### src/rtl/decoder_pkg.sv
// Shared types and helpers for the streaming one-hot decoder.
package decoder_pkg;

    typedef enum logic [1:0] {
        IDLE = 2'd0,
        EMIT = 2'd1,
        GAP  = 2'd2
    } scan_state_t;

    localparam int DEC_IN_W = 3;

    function automatic logic [2**DEC_IN_W-1:0] onehot_of(input logic [DEC_IN_W-1:0] code);
        onehot_of       = '0;
        onehot_of[code] = 1'b1;
    endfunction

endpackage

### src/rtl/onehot_decoder_stream_if.sv
// Input/output handshake bundle of the one-hot decoder; slave is the decoder side.
interface onehot_decoder_stream_if
    import decoder_pkg::*;
#(
    parameter int IN_W = DEC_IN_W
);
    localparam int OUT_W = 2**IN_W;

    logic             in_valid;
    logic             in_ready;
    logic [IN_W-1:0]  in_code;
    logic             in_en;
    logic             out_valid;
    logic             out_ready;
    logic [OUT_W-1:0] out_onehot;
    logic [IN_W-1:0]  out_code;

    modport slave (
        input  in_valid, in_code, in_en, out_ready,
        output in_ready, out_valid, out_onehot, out_code
    );

    modport master (
        output in_valid, in_code, in_en, out_ready,
        input  in_ready, out_valid, out_onehot, out_code
    );
endinterface

### src/rtl/onehot_dec.sv
// Combinational binary-to-one-hot decoder; en=0 forces an all-zero word.
module onehot_dec #(
    parameter int IN_W = 3
) (
    input  logic [IN_W-1:0]     code,
    input  logic                en,
    output logic [2**IN_W-1:0]  onehot
);
    genvar gi;
    generate
        for (gi = 0; gi < 2**IN_W; gi++) begin : g_bit
            assign onehot[gi] = en && (code == IN_W'(gi));
        end
    endgenerate
endmodule

### src/rtl/onehot_decoder_stream.sv
// Streaming N-to-2^N one-hot decoder with a single registered output stage.
// Define DEC_SCAN_EN to build the self-test scan engine that walks every code.
module onehot_decoder_stream
    import decoder_pkg::*;
#(
    parameter int IN_W     = DEC_IN_W,
    parameter int SCAN_GAP = 0
) (
    input  logic                   clk,
    input  logic                   rst,
    onehot_decoder_stream_if.slave bus,
    input  logic                   scan_start,
    output logic                   scan_busy
);
    localparam int OUT_W = 2**IN_W;

    logic             out_valid_reg;
    logic [OUT_W-1:0] out_onehot_reg;
    logic [IN_W-1:0]  out_code_reg;

    logic             in_ready;
    logic             in_fire;
    logic             out_fire;
    logic             load_beat;
    logic             scan_load;
    logic             use_scan;
    logic [IN_W-1:0]  scan_code;
    logic [IN_W-1:0]  dec_code;
    logic             dec_en;
    logic [OUT_W-1:0] dec_onehot;

    assign out_fire  = out_valid_reg && bus.out_ready;
    assign in_fire   = bus.in_valid && in_ready;
    assign load_beat = in_fire || scan_load;

    // One decoder serves both sources; scan beats always decode enabled.
    assign dec_code = use_scan ? scan_code : bus.in_code;
    assign dec_en   = use_scan || bus.in_en;

    onehot_dec #(.IN_W(IN_W)) u_dec (
        .code   (dec_code),
        .en     (dec_en),
        .onehot (dec_onehot)
    );

`ifdef DEC_SCAN_EN
    scan_state_t     state_reg;
    logic [IN_W-1:0] counter_reg;
    logic [7:0]      gap_reg;
    logic            scan_go;
    logic            last_beat;
    logic            gap_done;

    assign scan_go   = (state_reg == IDLE) && scan_start && (!out_valid_reg || bus.out_ready);
    assign last_beat = counter_reg == {IN_W{1'b1}};
    assign gap_done  = gap_reg == 8'(SCAN_GAP - 1);
    assign in_ready  = !rst && (state_reg == IDLE) && !scan_start && (!out_valid_reg || bus.out_ready);
    assign scan_busy = state_reg != IDLE;
    assign use_scan  = scan_go || (state_reg != IDLE);

    // scan_code is the code of the beat that would be loaded this cycle.
    always_comb begin
        scan_load = 1'b0;
        scan_code = counter_reg;
        case (state_reg)
            IDLE: begin
                scan_load = scan_go;
                scan_code = '0;
            end
            EMIT: begin
                scan_load = out_fire && !last_beat && (SCAN_GAP == 0);
                scan_code = counter_reg + 1'b1;
            end
            GAP: scan_load = gap_done;
            default: ;
        endcase
    end

    always_ff @(posedge clk or posedge rst) begin
        if (rst) begin
            state_reg   <= IDLE;
            counter_reg <= '0;
            gap_reg     <= '0;
        end else begin
            case (state_reg)
                IDLE: begin
                    if (scan_go) begin
                        state_reg   <= EMIT;
                        counter_reg <= '0;
                    end
                end
                EMIT: begin
                    if (out_fire) begin
                        if (last_beat) begin
                            state_reg <= IDLE;
                        end else begin
                            counter_reg <= counter_reg + 1'b1;
                            if (SCAN_GAP > 0) begin
                                state_reg <= GAP;
                                gap_reg   <= '0;
                            end
                        end
                    end
                end
                GAP: begin
                    if (gap_done) state_reg <= EMIT;
                    else          gap_reg   <= gap_reg + 8'd1;
                end
                default: state_reg <= IDLE;
            endcase
        end
    end
`else
    logic unused_scan;

    assign in_ready    = !rst && (!out_valid_reg || bus.out_ready);
    assign scan_busy   = 1'b0;
    assign scan_load   = 1'b0;
    assign use_scan    = 1'b0;
    assign scan_code   = '0;
    assign unused_scan = scan_start | (SCAN_GAP != 0);
`endif

    // A beat that leaves without a replacement clears the register to zero.
    always_ff @(posedge clk or posedge rst) begin
        if (rst) begin
            out_valid_reg  <= 1'b0;
            out_onehot_reg <= '0;
            out_code_reg   <= '0;
        end else if (load_beat) begin
            out_valid_reg  <= 1'b1;
            out_onehot_reg <= dec_onehot;
            out_code_reg   <= dec_code;
        end else if (out_fire) begin
            out_valid_reg  <= 1'b0;
            out_onehot_reg <= '0;
            out_code_reg   <= '0;
        end
    end

    assign bus.in_ready   = in_ready;
    assign bus.out_valid  = out_valid_reg;
    assign bus.out_onehot = out_onehot_reg;
    assign bus.out_code   = out_code_reg;

endmodule

### src/flat_wrapper.sv
// flat-port wrapper written by rule: the top's interface ports become plain ports
module onehot_decoder_stream_flat import decoder_pkg::*;
#(
    parameter int IN_W     = DEC_IN_W,
    parameter int SCAN_GAP = 0
)
  (clk, rst, scan_start, scan_busy, bus_in_valid, bus_in_code, bus_in_en, bus_out_ready, bus_in_ready, bus_out_valid, bus_out_onehot, bus_out_code);
  onehot_decoder_stream_if #(.IN_W(IN_W)) bus_i ();
  input  logic clk;
  input  logic rst;
  input  logic scan_start;
  output logic scan_busy;
  input wire logic [$bits(bus_i.in_valid)-1:0] bus_in_valid;
  input wire logic [$bits(bus_i.in_code)-1:0] bus_in_code;
  input wire logic [$bits(bus_i.in_en)-1:0] bus_in_en;
  input wire logic [$bits(bus_i.out_ready)-1:0] bus_out_ready;
  output wire logic [$bits(bus_i.in_ready)-1:0] bus_in_ready;
  output wire logic [$bits(bus_i.out_valid)-1:0] bus_out_valid;
  output wire logic [$bits(bus_i.out_onehot)-1:0] bus_out_onehot;
  output wire logic [$bits(bus_i.out_code)-1:0] bus_out_code;
  assign bus_i.in_valid = bus_in_valid;
  assign bus_i.in_code = bus_in_code;
  assign bus_i.in_en = bus_in_en;
  assign bus_i.out_ready = bus_out_ready;
  assign bus_in_ready = bus_i.in_ready;
  assign bus_out_valid = bus_i.out_valid;
  assign bus_out_onehot = bus_i.out_onehot;
  assign bus_out_code = bus_i.out_code;
  onehot_decoder_stream #(.IN_W(IN_W), .SCAN_GAP(SCAN_GAP)) u_core (.clk(clk), .rst(rst), .bus(bus_i), .scan_start(scan_start), .scan_busy(scan_busy));
endmodule
### config.mk
export PLATFORM = ihp-sg13g2
export DESIGN_NAME = onehot_decoder_stream_flat
export DESIGN_NICKNAME = d
export VERILOG_FILES = /design/src/rtl/decoder_pkg.sv /design/src/rtl/onehot_decoder_stream_if.sv /design/src/rtl/onehot_dec.sv /design/src/rtl/onehot_decoder_stream.sv /design/src/flat_wrapper.sv
export SDC_FILE = /design/constraint.sdc
export NUM_CORES = 1
export LEC_CHECK = 0
export BUFFER_PORTS_ARGS = -buffer_cell sg13g2_buf_2
export CELL_PAD_IN_SITES_DETAIL_PLACEMENT = 2
export CELL_PAD_IN_SITES_GLOBAL_PLACEMENT = 2
export CORE_AREA = 18 18 81 84
export CTS_CLUSTER_SIZE = 8
export DETAILED_ROUTE_END_ITERATION = 8
export DIE_AREA = 0 0 99 102
export GPL_TIMING_DRIVEN = 0
export PLACE_DENSITY = 0.75
export SLEW_MARGIN = 10
export SYNTH_ARGS = -nofsm -noshare
export SYNTH_HDL_FRONTEND = slang
export SYNTH_SLANG_ARGS = --single-unit
### constraint.sdc
create_clock -name clk -period 0.9 [get_ports clk]
set_clock_uncertainty 0.05 [all_clocks]
set_input_delay 0 -clock clk [delete_from_list [all_inputs] [get_ports clk]]
set_output_delay 0 -clock clk [all_outputs]
set_load 0.01 [all_outputs]
### ihp-sg13g2_excerpts/config.mk
# Excerpt of ihp-sg13g2/config.mk
# The design's config.mk overrides what is set with ?=.
export DONT_USE_CELLS += \
sg13g2_lgcp_1 \
sg13g2_sighold \
sg13g2_slgcp_1 \
sg13g2_dfrbp_2
export IO_PLACER_V ?= Metal2
export IO_PLACER_H ?= Metal3
export CORE_MARGIN ?= 17.5
export PLACE_DENSITY ?= 0.65
export MIN_ROUTING_LAYER    ?= Metal2
export MAX_ROUTING_LAYER    ?= Metal5
### ihp-sg13g2_excerpts/tech.lef
# Excerpt of ihp-sg13g2/lef/sg13g2_tech.lef
LAYER Metal1
  TYPE ROUTING ;
  DIRECTION HORIZONTAL ;
  PITCH 0.42 ;
  WIDTH 0.16 ;
END Metal1
LAYER Metal2
  TYPE ROUTING ;
  DIRECTION VERTICAL ;
  PITCH 0.48 ;
  WIDTH 0.20 ;
END Metal2
LAYER Metal3
  TYPE ROUTING ;
  DIRECTION HORIZONTAL ;
  PITCH 0.42 ;
  WIDTH 0.20 ;
END Metal3
LAYER Metal4
  TYPE ROUTING ;
  DIRECTION VERTICAL ;
  PITCH 0.48 ;
  WIDTH 0.20 ;
END Metal4
LAYER Metal5
  TYPE ROUTING ;
  DIRECTION HORIZONTAL ;
  PITCH 0.42 ;
  WIDTH 0.20 ;
END Metal5
# Excerpt of ihp-sg13g2/lef/sg13g2_stdcell.lef
SITE CoreSite
  CLASS CORE ;
  SIZE 0.48 BY 3.78 ;
END CoreSite
### ihp-sg13g2_excerpts/setRC.tcl
# Excerpt of ihp-sg13g2/setRC.tcl
# Resistance in kohm and capacitance in pF, per um of wire. Final timing uses extracted values instead.
set_layer_rc -layer Metal2 -resistance 2.53519E-03 -capacitance 1.69121E-04
set_layer_rc -layer Metal3 -resistance 1.54329E-03 -capacitance 1.82832E-04
set_layer_rc -layer Metal4 -resistance 6.31424E-04 -capacitance 1.66454E-04
set_layer_rc -layer Metal5 -resistance 6.84051E-04 -capacitance 8.57431E-05
set_wire_rc -signal -resistance 2.07259E-03 -capacitance 1.73072E-04
set_wire_rc -clock -resistance 2.48603E-03 -capacitance 1.44812E-04
### ihp-sg13g2_excerpts/cells.lib
/* Excerpt of the cell library that the flow read, with its values unchanged. Cells: for some kinds
   of gate, the type with the most total area after synthesis of the first run. Some cells of the
   worst setup path after layout of the first run are included. Delay tables are given for some arcs
   of that path, cut to the rows and columns near its slews and loads. Of an arc's conditions, only
   those that set its delay on the path are kept. Everything else is left out. */
/* ihp-sg13g2/lib/sg13g2_stdcell_typ_1p20V_25C.lib */
library (sg13g2_stdcell_typ_1p20V_25C) {
  delay_model : table_lookup;
  capacitive_load_unit (1,pf);
  leakage_power_unit : "1pW";
  time_unit : "1ns";
  voltage_unit : "1V";
  input_threshold_pct_fall : 50;
  input_threshold_pct_rise : 50;
  nom_temperature : 25;
  nom_voltage : 1.2;
  output_threshold_pct_fall : 50;
  output_threshold_pct_rise : 50;
  slew_lower_threshold_pct_fall : 20;
  slew_lower_threshold_pct_rise : 20;
  slew_upper_threshold_pct_fall : 80;
  slew_upper_threshold_pct_rise : 80;
  operating_conditions (sg13g2_stdcell_typ_1p20V_25C) {
    process : 1;
    temperature : 25;
    voltage : 1.2;
  }
  lu_table_template (TIMING_DELAY_7x7ds1) {
    variable_1 : input_net_transition;
    variable_2 : total_output_net_capacitance;
  }
  cell (sg13g2_a21o_1) {
    area : 12.7008;
    cell_leakage_power : 158.296;
    pin (X) {
      direction : "output";
      function : "((A1*A2)+B1)";
      max_capacitance : 0.3;
      timing () {
        related_pin : "B1";
        timing_sense : positive_unate;
        timing_type : combinational;
        when : "(A1 * !A2)";
        cell_rise (TIMING_DELAY_7x7ds1) {
          index_1 ("0.0966, 0.174, 0.3294");
          index_2 ("0.001, 0.0234");
          values ( \
            "0.0869486, 0.154797", \
            "0.1082, 0.178382", \
            "0.137853, 0.21279" \
          );
        }
      }
    }
    pin (A1) {
      direction : "input";
      capacitance : 0.00271758;
    }
    pin (A2) {
      direction : "input";
      capacitance : 0.00280734;
    }
    pin (B1) {
      direction : "input";
      capacitance : 0.00263163;
    }
  }
  cell (sg13g2_dfrbpq_1) {
    area : 48.9888;
    cell_leakage_power : 510.516;
    pin (Q) {
      direction : "output";
      function : "IQ";
      max_capacitance : 0.3;
    }
    pin (CLK) {
      direction : "input";
      capacitance : 0.00276968;
    }
    pin (D) {
      direction : "input";
      capacitance : 0.00141962;
    }
    pin (RESET_B) {
      direction : "input";
      capacitance : 0.00508666;
    }
    ff (IQ,IQN) {
      clear : "RESET_B'";
      clocked_on : "CLK";
      next_state : "D";
    }
  }
  cell (sg13g2_dfrbpq_2) {
    area : 50.8032;
    pin (Q) {
      direction : "output";
      function : "IQ";
      max_capacitance : 0.6;
      timing () {
        related_pin : "CLK";
        timing_sense : non_unate;
        timing_type : rising_edge;
        cell_fall (TIMING_DELAY_7x7ds1) {
          index_1 ("0.0186, 0.0966");
          index_2 ("0.001, 0.0468, 0.078");
          values ( \
            "0.166796, 0.229169, 0.264228", \
            "0.204373, 0.266674, 0.301771" \
          );
        }
      }
    }
    pin (CLK) {
      direction : "input";
      capacitance : 0.00277906;
    }
    pin (D) {
      direction : "input";
      capacitance : 0.00142328;
    }
    pin (RESET_B) {
      direction : "input";
      capacitance : 0.00513072;
    }
    ff (IQ,IQN) {
      clear : "RESET_B'";
      clocked_on : "CLK";
      next_state : "D";
    }
  }
  cell (sg13g2_nand3_1) {
    area : 9.072;
    cell_leakage_power : 87.1848;
    pin (Y) {
      direction : "output";
      function : "!(A*B*C)";
      max_capacitance : 0.3;
    }
    pin (A) {
      direction : "input";
      capacitance : 0.00287977;
    }
    pin (B) {
      direction : "input";
      capacitance : 0.00300949;
    }
    pin (C) {
      direction : "input";
      capacitance : 0.00297917;
    }
  }
  cell (sg13g2_nor2b_1) {
    area : 9.072;
    cell_leakage_power : 130.258;
    pin (Y) {
      direction : "output";
      function : "!(A+!B_N)";
      max_capacitance : 0.3;
    }
    pin (A) {
      direction : "input";
      capacitance : 0.00292348;
    }
    pin (B_N) {
      direction : "input";
      capacitance : 0.00226593;
    }
  }
  cell (sg13g2_nor2b_2) {
    area : 12.7008;
    pin (Y) {
      direction : "output";
      function : "!(A+!B_N)";
      max_capacitance : 0.6;
      timing () {
        related_pin : "B_N";
        timing_sense : positive_unate;
        timing_type : combinational;
        cell_fall (TIMING_DELAY_7x7ds1) {
          index_1 ("0.0186, 0.0966");
          index_2 ("0.001, 0.0468, 0.078");
          values ( \
            "0.0700496, 0.129777, 0.165906", \
            "0.10684, 0.167617, 0.203814" \
          );
        }
      }
    }
    pin (A) {
      direction : "input";
      capacitance : 0.00567165;
    }
    pin (B_N) {
      direction : "input";
      capacitance : 0.00268047;
    }
  }
  cell (sg13g2_nor4_1) {
    area : 10.8864;
    pin (Y) {
      direction : "output";
      function : "!(A+B+C+D)";
      max_capacitance : 0.3;
      timing () {
        related_pin : "B";
        timing_sense : negative_unate;
        timing_type : combinational;
        cell_rise (TIMING_DELAY_7x7ds1) {
          index_1 ("0.0186, 0.0966");
          index_2 ("0.001, 0.0234");
          values ( \
            "0.110973, 0.377816", \
            "0.136035, 0.404107" \
          );
        }
      }
    }
    pin (A) {
      direction : "input";
      capacitance : 0.00298675;
    }
    pin (B) {
      direction : "input";
      capacitance : 0.003003;
    }
    pin (C) {
      direction : "input";
      capacitance : 0.00297233;
    }
    pin (D) {
      direction : "input";
      capacitance : 0.00283259;
    }
  }
}
Word level (Yosys, flattened, before mapping)
Index checks and enable logic that the tools add are counted.

word-level totals
  register bits after elaboration = 12
  logic and storage cells = 32

operators by class
  muxes and demuxes = 6
  equality and inequality tests = 7
  reduce and logical (&&, ||, !) cells = 16

operators by type and width
  cell                                                 count
  2-to-1 mux 8 bit                                     2
  equality test 3 bit, second input constant           4
  logical AND 1 bit                                    11
  equality test 3 x 2 -> 1 bit, second input constant  2
  2-to-1 mux 3 bit                                     2
  equality test 3 x 1 -> 1 bit, second input constant  1
  logical NOT 3 bit                                    1
  logical NOT 1 bit                                    2
  2-to-1 mux 1 bit                                     2
  nonzero test 2 bit                                   1
  logical OR 1 bit                                     1

Longest topological paths before layout
Gate-level depths: netlist of the first run.

  word-level depth = 5
  depth in mapped cells = 3

Cells and area by module
A second synthesis of the first run with hierarchy kept.

unflattened totals
  cell total of the unflattened synthesis = 87
  area total of the unflattened synthesis = 1340.6 um2

modules (own cells, without submodules)
  module                 sequential area each (um2)  area each (um2)  cells each  instances
  onehot_decoder_stream  587.9                       1220.8           74          1
  onehot_dec             0.0                         119.8            13          1

Worst setup path before layout of the first run
OpenSTA, ideal clock, no wires.

  path kind = register -> register
  from = register u_core.out_valid_reg (netlist: u_core.bus.out_valid)
  to = register u_core.out_onehot_reg[4] (netlist: u_core.bus.out_onehot[4])
  slack = 0.139 ns
  stages on the path, launching flop included = 4
  required time = 0.731 ns
  arrival time = 0.592 ns
  path through = dfrbpq_1 > nor2b_2 > nor4_1 > a21o_1

between the ends
  longest elaborated chain between the ends = 5
  elaborated cells between the ends (all ways) = 7
  those cells by class = mux (1); reduce/logical (6)

ends and longest elaborated chain
  element                                                        RTL line                      RTL
  start: declaration                                             onehot_decoder_stream.sv:17   logic out_valid_reg;
  start signal: assignment                                       onehot_decoder_stream.sv:127  out_valid_reg <= 1'b0;
  start signal: assignment                                       onehot_decoder_stream.sv:131  out_valid_reg <= 1'b1;
  start signal: assignment                                       onehot_decoder_stream.sv:135  out_valid_reg <= 1'b0;
  logical NOT 1 bit                                              onehot_decoder_stream.sv:116  assign in_ready = !rst && (!out_valid_reg || bus.out_ready);
  logical OR 1 bit                                               onehot_decoder_stream.sv:116
  logical AND 1 bit                                              onehot_decoder_stream.sv:116
  logical AND 1 bit                                              onehot_decoder_stream.sv:33   assign in_fire = bus.in_valid && in_ready;
  2-to-1 mux 8 bit / nonzero test 2 bit (equally long branches)  -
  end signal: assignment                                         onehot_decoder_stream.sv:132  out_onehot_reg <= dec_onehot;
  end: declaration                                               onehot_decoder_stream.sv:18   logic [OUT_W-1:0] out_onehot_reg;

Several ways; a longest one is shown, not always the timed one.
A chain may end at the register's enable or synchronous reset.

Final worst setup path of the first run
  from = register u_core.out_valid_reg (netlist: u_core.bus.out_valid)
  to = register u_core.out_onehot_reg[6] (netlist: u_core.bus.out_onehot[6])

Same word-level chain as after synthesis.

Use of the excerpt's cells after synthesis of the first run
instances and area
  library cell      count  area (um2)
  dfrbpq_1          12     587.9
  a21o_1            5      63.5
  nand3_1           7      63.5
  nor2b_1           5      45.4
  nor4_1            4      43.5
  nor2b_2           2      25.4
  other types (15)  30     268.5
  total             65     1097.6

Worst setup path after layout of the first run, arc by arc
Extracted parasitics: loads include the wires, and delays are computed at the effective capacitance, not at the whole load.

start of the path
  path kind = register -> register
  clock arrival at the launching flip-flop = 0.1586 ns

arcs
  library cell  arc       transitions   input wire delay (ns)  input slew (ns)  output load (pF)  arc delay (ns)
  dfrbpq_2      CLK -> Q  rise -> fall  0.0000                 0.0598           0.0222            0.2152
  nor2b_2       B_N -> Y  fall -> fall  0.0005                 0.0466           0.0400            0.1340
  nor4_1        B -> Y    fall -> rise  0.0007                 0.0785           0.0079            0.2131
  a21o_1        B1 -> X   rise -> rise  0.0001                 0.1930           0.0028            0.1175

end of the path
  arrival time = 0.8397 ns
  required time = 0.9090 ns
  slack = 0.0693 ns

==> key figures, run 1 <==
Run status
  – Status: completed

Synth
  – Compound-Gate Fraction of Synth Area: between 10% and 20%
  – Seq cells post-synth: 12
  – Cell variety after synth: 21
  – Top cell type's share of synthesized area: between 50% and 60%
  – Post-Syn Nets: 74
  – Area contributors post-synth: dfrbpq_1 54%, a21o_1 5.8%, nand3_1 5.8%
  – Leading area contributor after synthesis: dfrbpq_1
  – Seq/Total Area, Yosys: between 50 and 60%
  – XOR/XNOR share of the synthesized area: 0%
  – Post-synthesis instance area: around 0.0011 sq mm
  – Syn. warnings: 1
  – Cells after Synth: 65
  – Post-synthesis simple-gate area fraction: 27.9%
  – Synth Area per Inst: between 15 and 20 sq um
  – Main combinational cell family by area after synthesis: simple AND/OR/NAND/NOR gates
  – Mux cell area share after synthesis: 0%

Critical path
  – Maximum fanout along the worst path: 8
  – R2R setup slack: a little under 0.07 ns
  – CP Data Required Time: slightly above 0.9 ns
  – Setup crit start kind: register
  – Crit Path Category: register to register
  – Worst r2r src: u_core.bus.out_valid
  – Worst R2R End: u_core.bus.out_onehot[6]
  – Worst EP arrival: about 0.84 ns
  – Worst setup EP type: register
  – Worst R2R Path Depth: 3

Floorplanning
  – Full die area: just over 0.01 sq mm
  – # rows: 17
  – Die X: ~99 um
  – Tapcells: 0
  – Core box area: 0.00401 sq mm
  – I/O Pins: 23
  – Die Ht: between 100 and 150 um
  – Initial Utilization: 27.4%

STA
  – Slew HR: between 90% and 100%
  – Max-fanout violation count: 0
  – Post-route setup TNS: 0 ns
  – Fmax: roughly 1.2 GHz
  – Final slew viol count: 0
  – Endpoints failing hold: 0
  – Final min period: between 0.8 and 0.9 ns
  – Period Utilization, post-route: 92.3%
  – RSZ-0062 raised after global routing: false
  – Hold slack: between 0.02 and 0.025 ns
  – Setup-violating endpoint count in the final report: 0
  – Slew of the pin with the lowest slew margin: 0.247 ns

Run
  – Max-cap viol count: 0

Clock network
  – Total CTS buffers: 3
  – CTS tree: built
  – H-tree Lvls: 1
  – Sink Count: 12
  – Clock insertion delay at the later pin of the skew report: between 0.15 and 0.2 ns
  – Clock Tree Buf Depth: 2
  – Clock-pin slew on the worst setup and hold paths: 0.07 ns
  – Root buffer cell: buf_2

Layout
  – P&R area growth vs syn: 23.1%
  – Ratio of cells with drive above 1 in the final layout: between 30 and 40%
  – Nets: between 100 and 150
  – Max reg flops: 8
  – Most frequent cells in the layout: 23 x buf_2, 11 x dfrbpq_1, 7 x inv_1, 7 x nand3_1, 7 x buf_1
  – Most common cell after layout, fill and taps aside: buf_2
  – Antenna cells: 0

Hold path
  – Hold_sp: bus_out_ready
  – Hold Crit Depth: 3
  – Hold EP: u_core.bus.out_code[0]
  – Worst hold path type: input pin to register

Power
  – Worst vdd ir: about 4.5 mV
  – Pwr Density: 814 mW/mm^2
  – Leakage Power: around 170 nW

GRT
  – First-pass GRT wire length: ~4000 um
  – Pin count of the biggest net entering global routing: 9
  – Total GRT Usage: around 3.8%
  – Initial antenna violation count: 0
  – Total grt overflow: 0
  – Vias in the first global route: around 610

Route
  – Via count: between 500 and 600
  – Top routing layer in use: Metal3
  – Post-route DRC: 0
  – Vias per cell: between 5 and 6
  – Metal4 WL: 0 um
  – Post-detailed-route count of antenna-violating nets: 0
  – Wire length on Metal2: around 1600 um
  – DR WL/cell: approximately 27 um
  – Metal3 wire length: roughly 970 um
  – Initial drt markers: 30
  – Detailed-route wire length: approximately 2500 um
  – Initial DRT Pass Iterations: 2

Placement
  – Final Wtd Congestion: around 0.45
  – HPWL after DPL: 2020 um
  – Buffers on Ports: 20
## how the worst max path moves through the flow
stage                               endpoint                  from  depth (start not counted)  slack, ns
finish              u_core.bus.out_onehot[6]  u_core.bus.out_valid                          3       0.07
global route                    bus_in_ready  u_core.bus.out_valid                          3       0.02
CTS                             bus_in_ready  u_core.bus.out_valid                          3       0.01
detailed placement    u_core.bus.out_code[1]  u_core.bus.out_valid                          3       0.03
global placement    u_core.bus.out_onehot[6]  u_core.bus.out_valid                          3       0.06
floorplan           u_core.bus.out_onehot[4]  u_core.bus.out_valid                          3       0.14
## where the power goes
part           switching, W  internal [W]
logic             0.0000812     0.0000700
clock network      0.000104     0.0000668
registers         0.0000143      0.000763
## metrics by stage
step	total power [W]	utilization, %	instances	area [sq um]	setup WS (ns)
CTS	0.00110	33.1	91	1330	0.0134
global placement	0.000931	31.9	85	1280	0.0577
detailed placement	0.000940	32.4	88	1300	0.0263
global route	0.00115	33.7	94	1350	0.0170
floorplan	0.000866	-	65	1100	0.139
finish	0.00110	33.7	94	1350	0.0693
## cell type report
cell class	instances	area, sq um
plain buffers	1	7.26
inverters	7	38.1
multi-input cells	44	457
flip-flops and latches	12	590
clock buffers	3	27.2
repair buffers	26	225
fillers	296	2660
tie cells	1	7.26
## Yosys cell counts
cell and n:
inv_1 7, nor3_1 1, nand3_1 7, nor2b_2 2
buf_1 1, nand4_1 4, dfrbpq_1 12, nand2b_1 1
nor2b_1 5, a21oi_2 1, nand2_1 1, nor2_1 2
o21ai_1 4, nor4_1 4, a21o_2 1, nand3b_1 1
and2_1 2, tielo 1, a21o_1 5, a22oi_1 2
nand2b_2 1
## cell families after synthesis
logic type | Yosys count
other | 1
DFF | 12
AOI/OAI and AO/OA | 13
buffers and inverters | 8
and+or+nand+nor | 31
## layer usage
metal   global-route usage, %  up-vias
Metal1                      -      297
Metal2                   10.0      243
Metal3                   5.57        0
Metal4                      0        0
Metal5                      0        -
## worst max-delay path: stages, from the launching register on
cell	delay [ns]
dfrbpq_2	0.22
nor2b_2	0.13
nor4_1	0.21
a21o_1	0.12
## timing repair
| action | CTS | global route |
|---|---|---|
| gates resized for setup | 0 | 1 |
| endpoints found under the setup margin | 0 | 6 |
| hold buffers | 0 | 0 |
| setup buffers | 0 | 3 |
Note: power is estimated with default switching activity, not from simulation.
==> run 2, diff against run 1 <==
--- a/config.mk
+++ b/config.mk
@@ -12,7 +12,6 @@
 export CTS_CLUSTER_SIZE = 8
 export DETAILED_ROUTE_END_ITERATION = 8
 export DIE_AREA = 0 0 99 102
-export GPL_TIMING_DRIVEN = 0
 export PLACE_DENSITY = 0.75
 export SLEW_MARGIN = 10
 export SYNTH_ARGS = -nofsm -noshare
==> run 2 against run 1 <==
Compared with the run above:
- sequential cell count stayed put
- sequential share of layout area shrank 1.0 points
- utilization up 0.81 points
- clock-buffer cell count unchanged
- non-clock buffer count decreased by 3
- die area did not move
- register-to-register slack improved by 0.02 ns
- design area grew 2.4%
- sequential power about the same
- combinational power rose by 7%
- total power is 1.3% higher
- first-iteration DRC count is 33% higher
==> key figures, run 2 (same netlist as run 1, synthesis figures left out) <==
STA
  – Final slew viol count: 0
  – Setup-violating endpoint count in the final report: 0
  – Max-fanout violation count: 0
  – RSZ-0062 raised after global routing: false
  – Post-route setup TNS: 0 ns
  – Period Utilization, post-route: ~90%
  – Endpoints failing hold: 0
  – Hold slack: about 0.018 ns
  – Final min period: about 0.8 ns
  – Fmax: about 1.2 GHz
  – Slew of the pin with the lowest slew margin: between 0.15 and 0.2 ns
  – Slew HR: 92.3%

Critical path
  – Worst r2r src: u_core.bus.out_valid
  – Worst R2R End: u_core.bus.out_onehot[7]
  – WP buf/inv: 1
  – Worst EP arrival: 0.83 ns
  – Critical path's largest stage delay: ~0.22 ns
  – Worst R2R Path Depth: 4
  – CP cell instances: nor2b_2 -> buf_8 -> nor4_1 -> a21o_1
  – Crit Path Category: register to register
  – CP Data Required Time: between 0.9 and 1 ns
  – Crit path max-delay family: simple AND/OR/NAND/NOR gates
  – R2R setup slack: roughly 0.087 ns
  – Maximum fanout along the worst path: 8
  – Setup crit start kind: register
  – Slowest cell on crit path: dfrbpq_2
  – Worst setup EP type: register

Clock network
  – Sink Count: 12
  – Root buffer cell: buf_2
  – CTS tree: built
  – Clock-pin slew on the worst setup and hold paths: 0.08 ns
  – Clock insertion delay at the later pin of the skew report: about 0.16 ns
  – Post-CTS Hold Buffers: 0
  – Clock Tree Buf Depth: 2
  – H-tree Lvls: 1
  – Total CTS buffers: 3

Layout
  – Most frequent cells in the layout: 23 x buf_2, 11 x dfrbpq_1, 7 x inv_1, 7 x nand3_1
  – Max reg flops: 8
  – Final instance area: between 0.001 and 0.0015 sq mm
  – Ratio of cells with drive above 1 in the final layout: a little over a third
  – P&R area growth vs syn: 26.1%
  – Most common cell after layout, fill and taps aside: buf_2
  – Nets: around 100
  – Antenna cells: 0

Power
  – Leakage Power: 166 nW
  – Sequential Power Share: 69.9%
  – Sw Share: a little under a fifth
  – Combinational power share: 14.4%
  – Worst vdd ir: 2.75 mV
  – Clock Power Share: roughly 16%
  – Switch Pwr: 0.000209 W
  – Internal power: about 0.0009 W
  – Pwr Density: slightly above 800 mW/mm^2

Run status
  – Status: completed

Route
  – Initial drt markers: 40
  – Initial DRT Pass Iterations: 4
  – DR WL/cell: around 29 um
  – Via count: roughly 560
  – Post-route DRC: 0
  – Detailed-route wire length: roughly 2600 um
  – Post-detailed-route count of antenna-violating nets: 0
  – Vias per cell: approximately 6.2

GRT
  – Total GRT Usage: around 3.8%
  – Vias in the first global route: 631
  – Total grt overflow: 0
  – Initial antenna violation count: 0
  – Pin count of the biggest net entering global routing: 9
  – First-pass GRT wire length: 4150 um

Floorplanning
  – I/O Pins: 23
  – # rows: 17
  – Die X: slightly below 100 um
  – Initial Utilization: a little over a quarter
  – Die Ht: 102 um
  – Full die area: 0.0101 sq mm
  – Tapcells: 0
  – Core box area: roughly 0.0040 sq mm

Run
  – Max-cap viol count: 0

Hold path
  – Hold EP: u_core.bus.out_code[2]
  – Worst hold path type: input pin to register
  – Hold Crit Depth: 3
  – Hold_sp: bus_in_code[2]

Placement
  – Buffers on Ports: 20
  – Placed inst area: 0.00131 sq mm
  – HPWL after DPL: 2010 um
  – Final Wtd Congestion: 0.456
-- run 2: metal layers --
metal,track usage [%],vias up,routed length [um]
Metal2,10.1,268,1540
Metal1,-,294,-
Metal5,0,-,0
Metal4,0,0,23
Metal3,5.46,2,1060
-- run 2: final cells by class --
class | count | area, sq um
Tie cell | 1 | 7.26
Clock buffer | 3 | 27.2
Inverter | 7 | 38.1
Timing Repair Buffer | 24 | 243
Sequential cell | 12 | 590
Fill cell | 290 | 2630
Multi-Input combinational cell | 44 | 479
-- run 2: worst max path at each step --
stage	start	endpoint	slack (ns)	cells past startpoint
2_1_floorplan	u_core.bus.out_valid	u_core.bus.out_onehot[4]	0.14	3
3_3_place_gp	u_core.bus.out_valid	u_core.bus.out_onehot[6]	0.07	3
3_5_place_dp	u_core.bus.out_valid	u_core.bus.out_onehot[6]	0.06	3
4_1_cts	u_core.bus.out_valid	u_core.bus.out_onehot[6]	0.04	3
5_1_grt	u_core.bus.out_valid	u_core.bus.out_onehot[4]	0.02	4
6_report	u_core.bus.out_valid	u_core.bus.out_onehot[7]	0.09	4
-- run 2: per-stage QoR --
stage          setup WS, ns  cells  utilization (%)  power, W
2_1_floorplan         0.139     65                -  0.000866
4_1_cts              0.0370     90             33.3   0.00111
5_1_grt              0.0241     91             34.5   0.00115
3_5_place_dp         0.0624     87             32.7  0.000945
6_report             0.0866     91             34.5   0.00111
3_3_place_gp         0.0736     87             32.7  0.000939
-- run 2: power groups by stage --
stage	combinational [W]	clock [W]	sequential, W
2_1_floorplan	0.0000698	0	0.000796
3_3_place_gp	0.000149	0	0.000790
3_5_place_dp	0.000153	0	0.000792
4_1_cts	0.000154	0.000183	0.000777
5_1_grt	0.000177	0.000198	0.000780
6_report	0.000161	0.000175	0.000778
-- run 2: worst reg2reg max path, stage delays in order, from the launching register on --
cell and delay, ns:
dfrbpq_2 0.22, nor2b_2 0.10, buf_8 0.09, nor4_1 0.16
a21o_1 0.11
-- run 2: what timing repair did --
action / 4_1_cts / 5_1_grt
resized for setup: 0 / 3
setup endpoints to repair: 0 / 3
setup buffers: 0 / 1
endpoints found under the hold margin: 0 / 0
==> run 3, diff against run 2 <==
--- a/config.mk
+++ b/config.mk
@@ -8,12 +8,14 @@
 export BUFFER_PORTS_ARGS = -buffer_cell sg13g2_buf_2
 export CELL_PAD_IN_SITES_DETAIL_PLACEMENT = 2
 export CELL_PAD_IN_SITES_GLOBAL_PLACEMENT = 2
-export CORE_AREA = 18 18 81 84
+export CORE_MARGIN = 18
+export CORE_UTILIZATION = 32
 export CTS_CLUSTER_SIZE = 8
 export DETAILED_ROUTE_END_ITERATION = 8
-export DIE_AREA = 0 0 99 102
-export PLACE_DENSITY = 0.75
+export PLACE_DENSITY = 0.81
+export RECOVER_POWER = 25
 export SLEW_MARGIN = 10
 export SYNTH_ARGS = -nofsm -noshare
 export SYNTH_HDL_FRONTEND = slang
+export SYNTH_HIERARCHICAL = 1
 export SYNTH_SLANG_ARGS = --single-unit
==> run 3 against run 2 <==
Compared with the run above:
- combinational power grew 13%
- critical path type is now input pin to register
- largest cell class is now multi-input combinational cells
- sequential share of layout area decreased by 4.6 points
- total power is 2.1% higher
==> key figures, run 3 <==
Hold path
  – Worst hold path type: input pin to register

Synth
  – Leading area contributor after synthesis: dfrbpq_1
  – Ys flop type: dfrbpq_1
  – Post-synthesis instance area: approximately 0.0013 sq mm
  – Post-Syn Nets: between 90 and 100
  – Top cell type's share of synthesized area: 43.9%
  – Most common cell in the netlist: nand3_1
  – Syn. warnings: 5
  – Synth cell count leaders: 25 x nand3_1, 12 x dfrbpq_1, 8 x nor2b_1
  – Synth Area per Inst: around 15 sq um
  – Seq/Total Area, Yosys: a little over two fifths
  – Seq cells post-synth: 12
  – Area contributors post-synth: dfrbpq_1 44%, nand3_1 17%, a22oi_1 5.7%
  – Cell variety after synth: 21
  – Cells after Synth: 87

Route
  – Post-detailed-route count of antenna-violating nets: 0
  – DR WL/cell: 28.3 um
  – Post-route DRC: 0
  – Vias per cell: between 5 and 6
  – Via count: between 600 and 700
  – Initial DRT Pass Iterations: 4
  – Detailed-route wire length: between 3000 and 4000 um
  – Initial drt markers: 30

Critical path
  – Crit Path Category: input pin to register
  – Slowest cell on crit path: dlygate4sd3_1
  – Critical path's largest stage delay: between 0.3 and 0.4 ns
  – Worst setup EP type: register
  – Worst EP arrival: about 0.85 ns
  – Setup crit start kind: input pin
  – R2R setup slack: 0.11 ns
  – Maximum fanout along the worst path: 4
  – CP Data Required Time: a little over 0.9 ns
  – CP cell instances: dlygate4sd3_1 -> buf_2 -> nand2b_2 -> nor3_2 -> nand3_1 -> nand3_1
  – Most frequent CP cell: nand3_1

Clock network
  – Sink Count: 12
  – Clock insertion delay at the later pin of the skew report: ~0.17 ns
  – Clock-pin slew on the worst setup and hold paths: about 0.070 ns
  – Root buffer cell: buf_2
  – H-tree Lvls: 1
  – Clock Tree Buf Depth: 2
  – Total CTS buffers: 3
  – CTS tree: built

Power
  – Worst vdd ir: between 3 and 4 mV
  – Pwr Density: ~740 mW/mm^2
  – Leakage Power: roughly 150 nW

STA
  – Endpoints failing hold: 0
  – RSZ-0062 raised after global routing: false
  – Period Utilization, post-route: ~94%
  – Fmax: between 1 and 1.5 GHz
  – Final Worst Setup Slack: 0.0544 ns
  – Max-fanout violation count: 0
  – Post-route setup TNS: 0 ns
  – Setup-violating endpoint count in the final report: 0
  – Final slew viol count: 0
  – Slew of the pin with the lowest slew margin: 0.244 ns
  – Slew HR: about nine tenths
  – Final min period: between 0.8 and 0.9 ns

Floorplanning
  – Full die area: ~0.010 sq mm
  – Initial Utilization: 34.5%
  – I/O Pins: 23
  – Core box area: around 0.004 sq mm
  – Die X: 101 um
  – Tapcells: 0
  – # rows: 16
  – Die Ht: 101 um

GRT
  – Grt Metal2 use: about 14%
  – First-pass GRT wire length: ~5300 um
  – Initial antenna violation count: 0
  – GRT Metal4 Usage: 0%
  – Total grt overflow: 0
  – Total GRT Usage: 4.99%
  – Vias in the first global route: around 800
  – Pin count of the biggest net entering global routing: 9
  – GRT busiest layer: Metal2
  – Metal3 usage: under 10%

Layout
  – Fillers: a little under 300
  – Max reg flops: 8
  – Most frequent cells in the layout: 25 x nand3_1, 23 x buf_2, 12 x dfrbpq_1
  – Antenna cells: 0
  – Ratio of cells with drive above 1 in the final layout: 26.3%
  – P&R area growth vs syn: 15.3%
  – Non-filler cells, final: approximately 120
  – Most common cell after layout, fill and taps aside: nand3_1
  – Nets: 129

Run status
  – Status: completed

Placement
  – HPWL after DPL: 2570 um
  – Placed Cells: 111
  – Buffers on Ports: 20
  – Worst slack, placed: about 0.076 ns
  – Final Wtd Congestion: just under 0.5

Run
  – Max-cap viol count: 0
-- run 3: cell count changes after synthesis, moves of 3 or more --
cell,before,now
a21o_1,5,0
a22oi_1,2,7
nand3_1,7,25
nand4_1,4,0
nor2_1,2,7
nor2b_1,5,8
nor4_1,4,0
-- run 3: what timing repair did --
action,CTS,global route
setup endpoints to repair,0,5
hold endpoints to repair,1,0
gates resized for setup,0,2
hold buffers,1,0
setup buffers,0,3
-- run 3: final timing paths --
check / depth (start not counted) / from / to
max in group asynchronous: 3 / rst / u_core/bus.out_code[1]
worst max-delay path: 6 / bus_in_code[2] / u_core/bus.out_onehot[0]
worst min-delay path: 3 / bus_out_ready / u_core/bus.out_onehot[1]
worst max register to register: 5 / u_core/bus.out_valid / u_core/bus.out_onehot[5]
min in group asynchronous: 2 / rst / u_core/bus.out_onehot[1]
worst min register to register: 2 / u_core/bus.out_onehot[7] / u_core/bus.out_onehot[7]
-- run 3: cell families after synthesis --
| family | count (synthesis) | share of synthesized area [%] |
|---|---|---|
| flops | 12 | 43.9 |
| other cells | 1 | 0.541 |
| buf+inv | 11 | 11.1 |
| simple gates | 51 | 35.1 |
| compound gates | 12 | 9.45 |
-- run 3: cell type report --
| class | instances | area (sq um) | share of cell area (%) |
|---|---|---|---|
| Clock buffer | 3 | 27.2 | 1.76 |
| Inverter | 6 | 34.5 | 2.23 |
| Multi-Input combinational cell | 63 | 597 | 38.6 |
| Sequential cell | 12 | 588 | 38.0 |
| Tie cell | 1 | 7.26 | 0.469 |
| Timing Repair Buffer | 33 | 292 | 18.9 |
-- run 3: stage by stage --
step	total power, W	hold WS (ns)	utilization [%]	instance area [sq um]
after floorplan	0.000907	-0.0124	-	1340
after global placement	0.000957	0.133	38.0	1480
after detailed placement	0.000968	0.140	38.0	1480
after CTS	0.00114	0.0388	39.1	1520
after global routing	0.00119	0.0391	39.7	1550
final	0.00114	0.0426	39.7	1550
-- run 3: routing by layer --
metal,wire length (um),up-vias
Metal5,0,-
Metal4,24,0
Metal3,1340,6
Metal2,1990,318
Metal1,-,370
-- run 3: power breakdown --
part / switching [W] / internal (W)
clock network: 0.000112 / 0.0000670
logic: 0.000102 / 0.0000797
registers: 0.0000150 / 0.000762
total: 0.000229 / 0.000909
-- run 3: critical path: cells and delay by family --
family | cells | cell delay, ns
simple gates | 4 | 0.41
buf+inv | 2 | 0.45
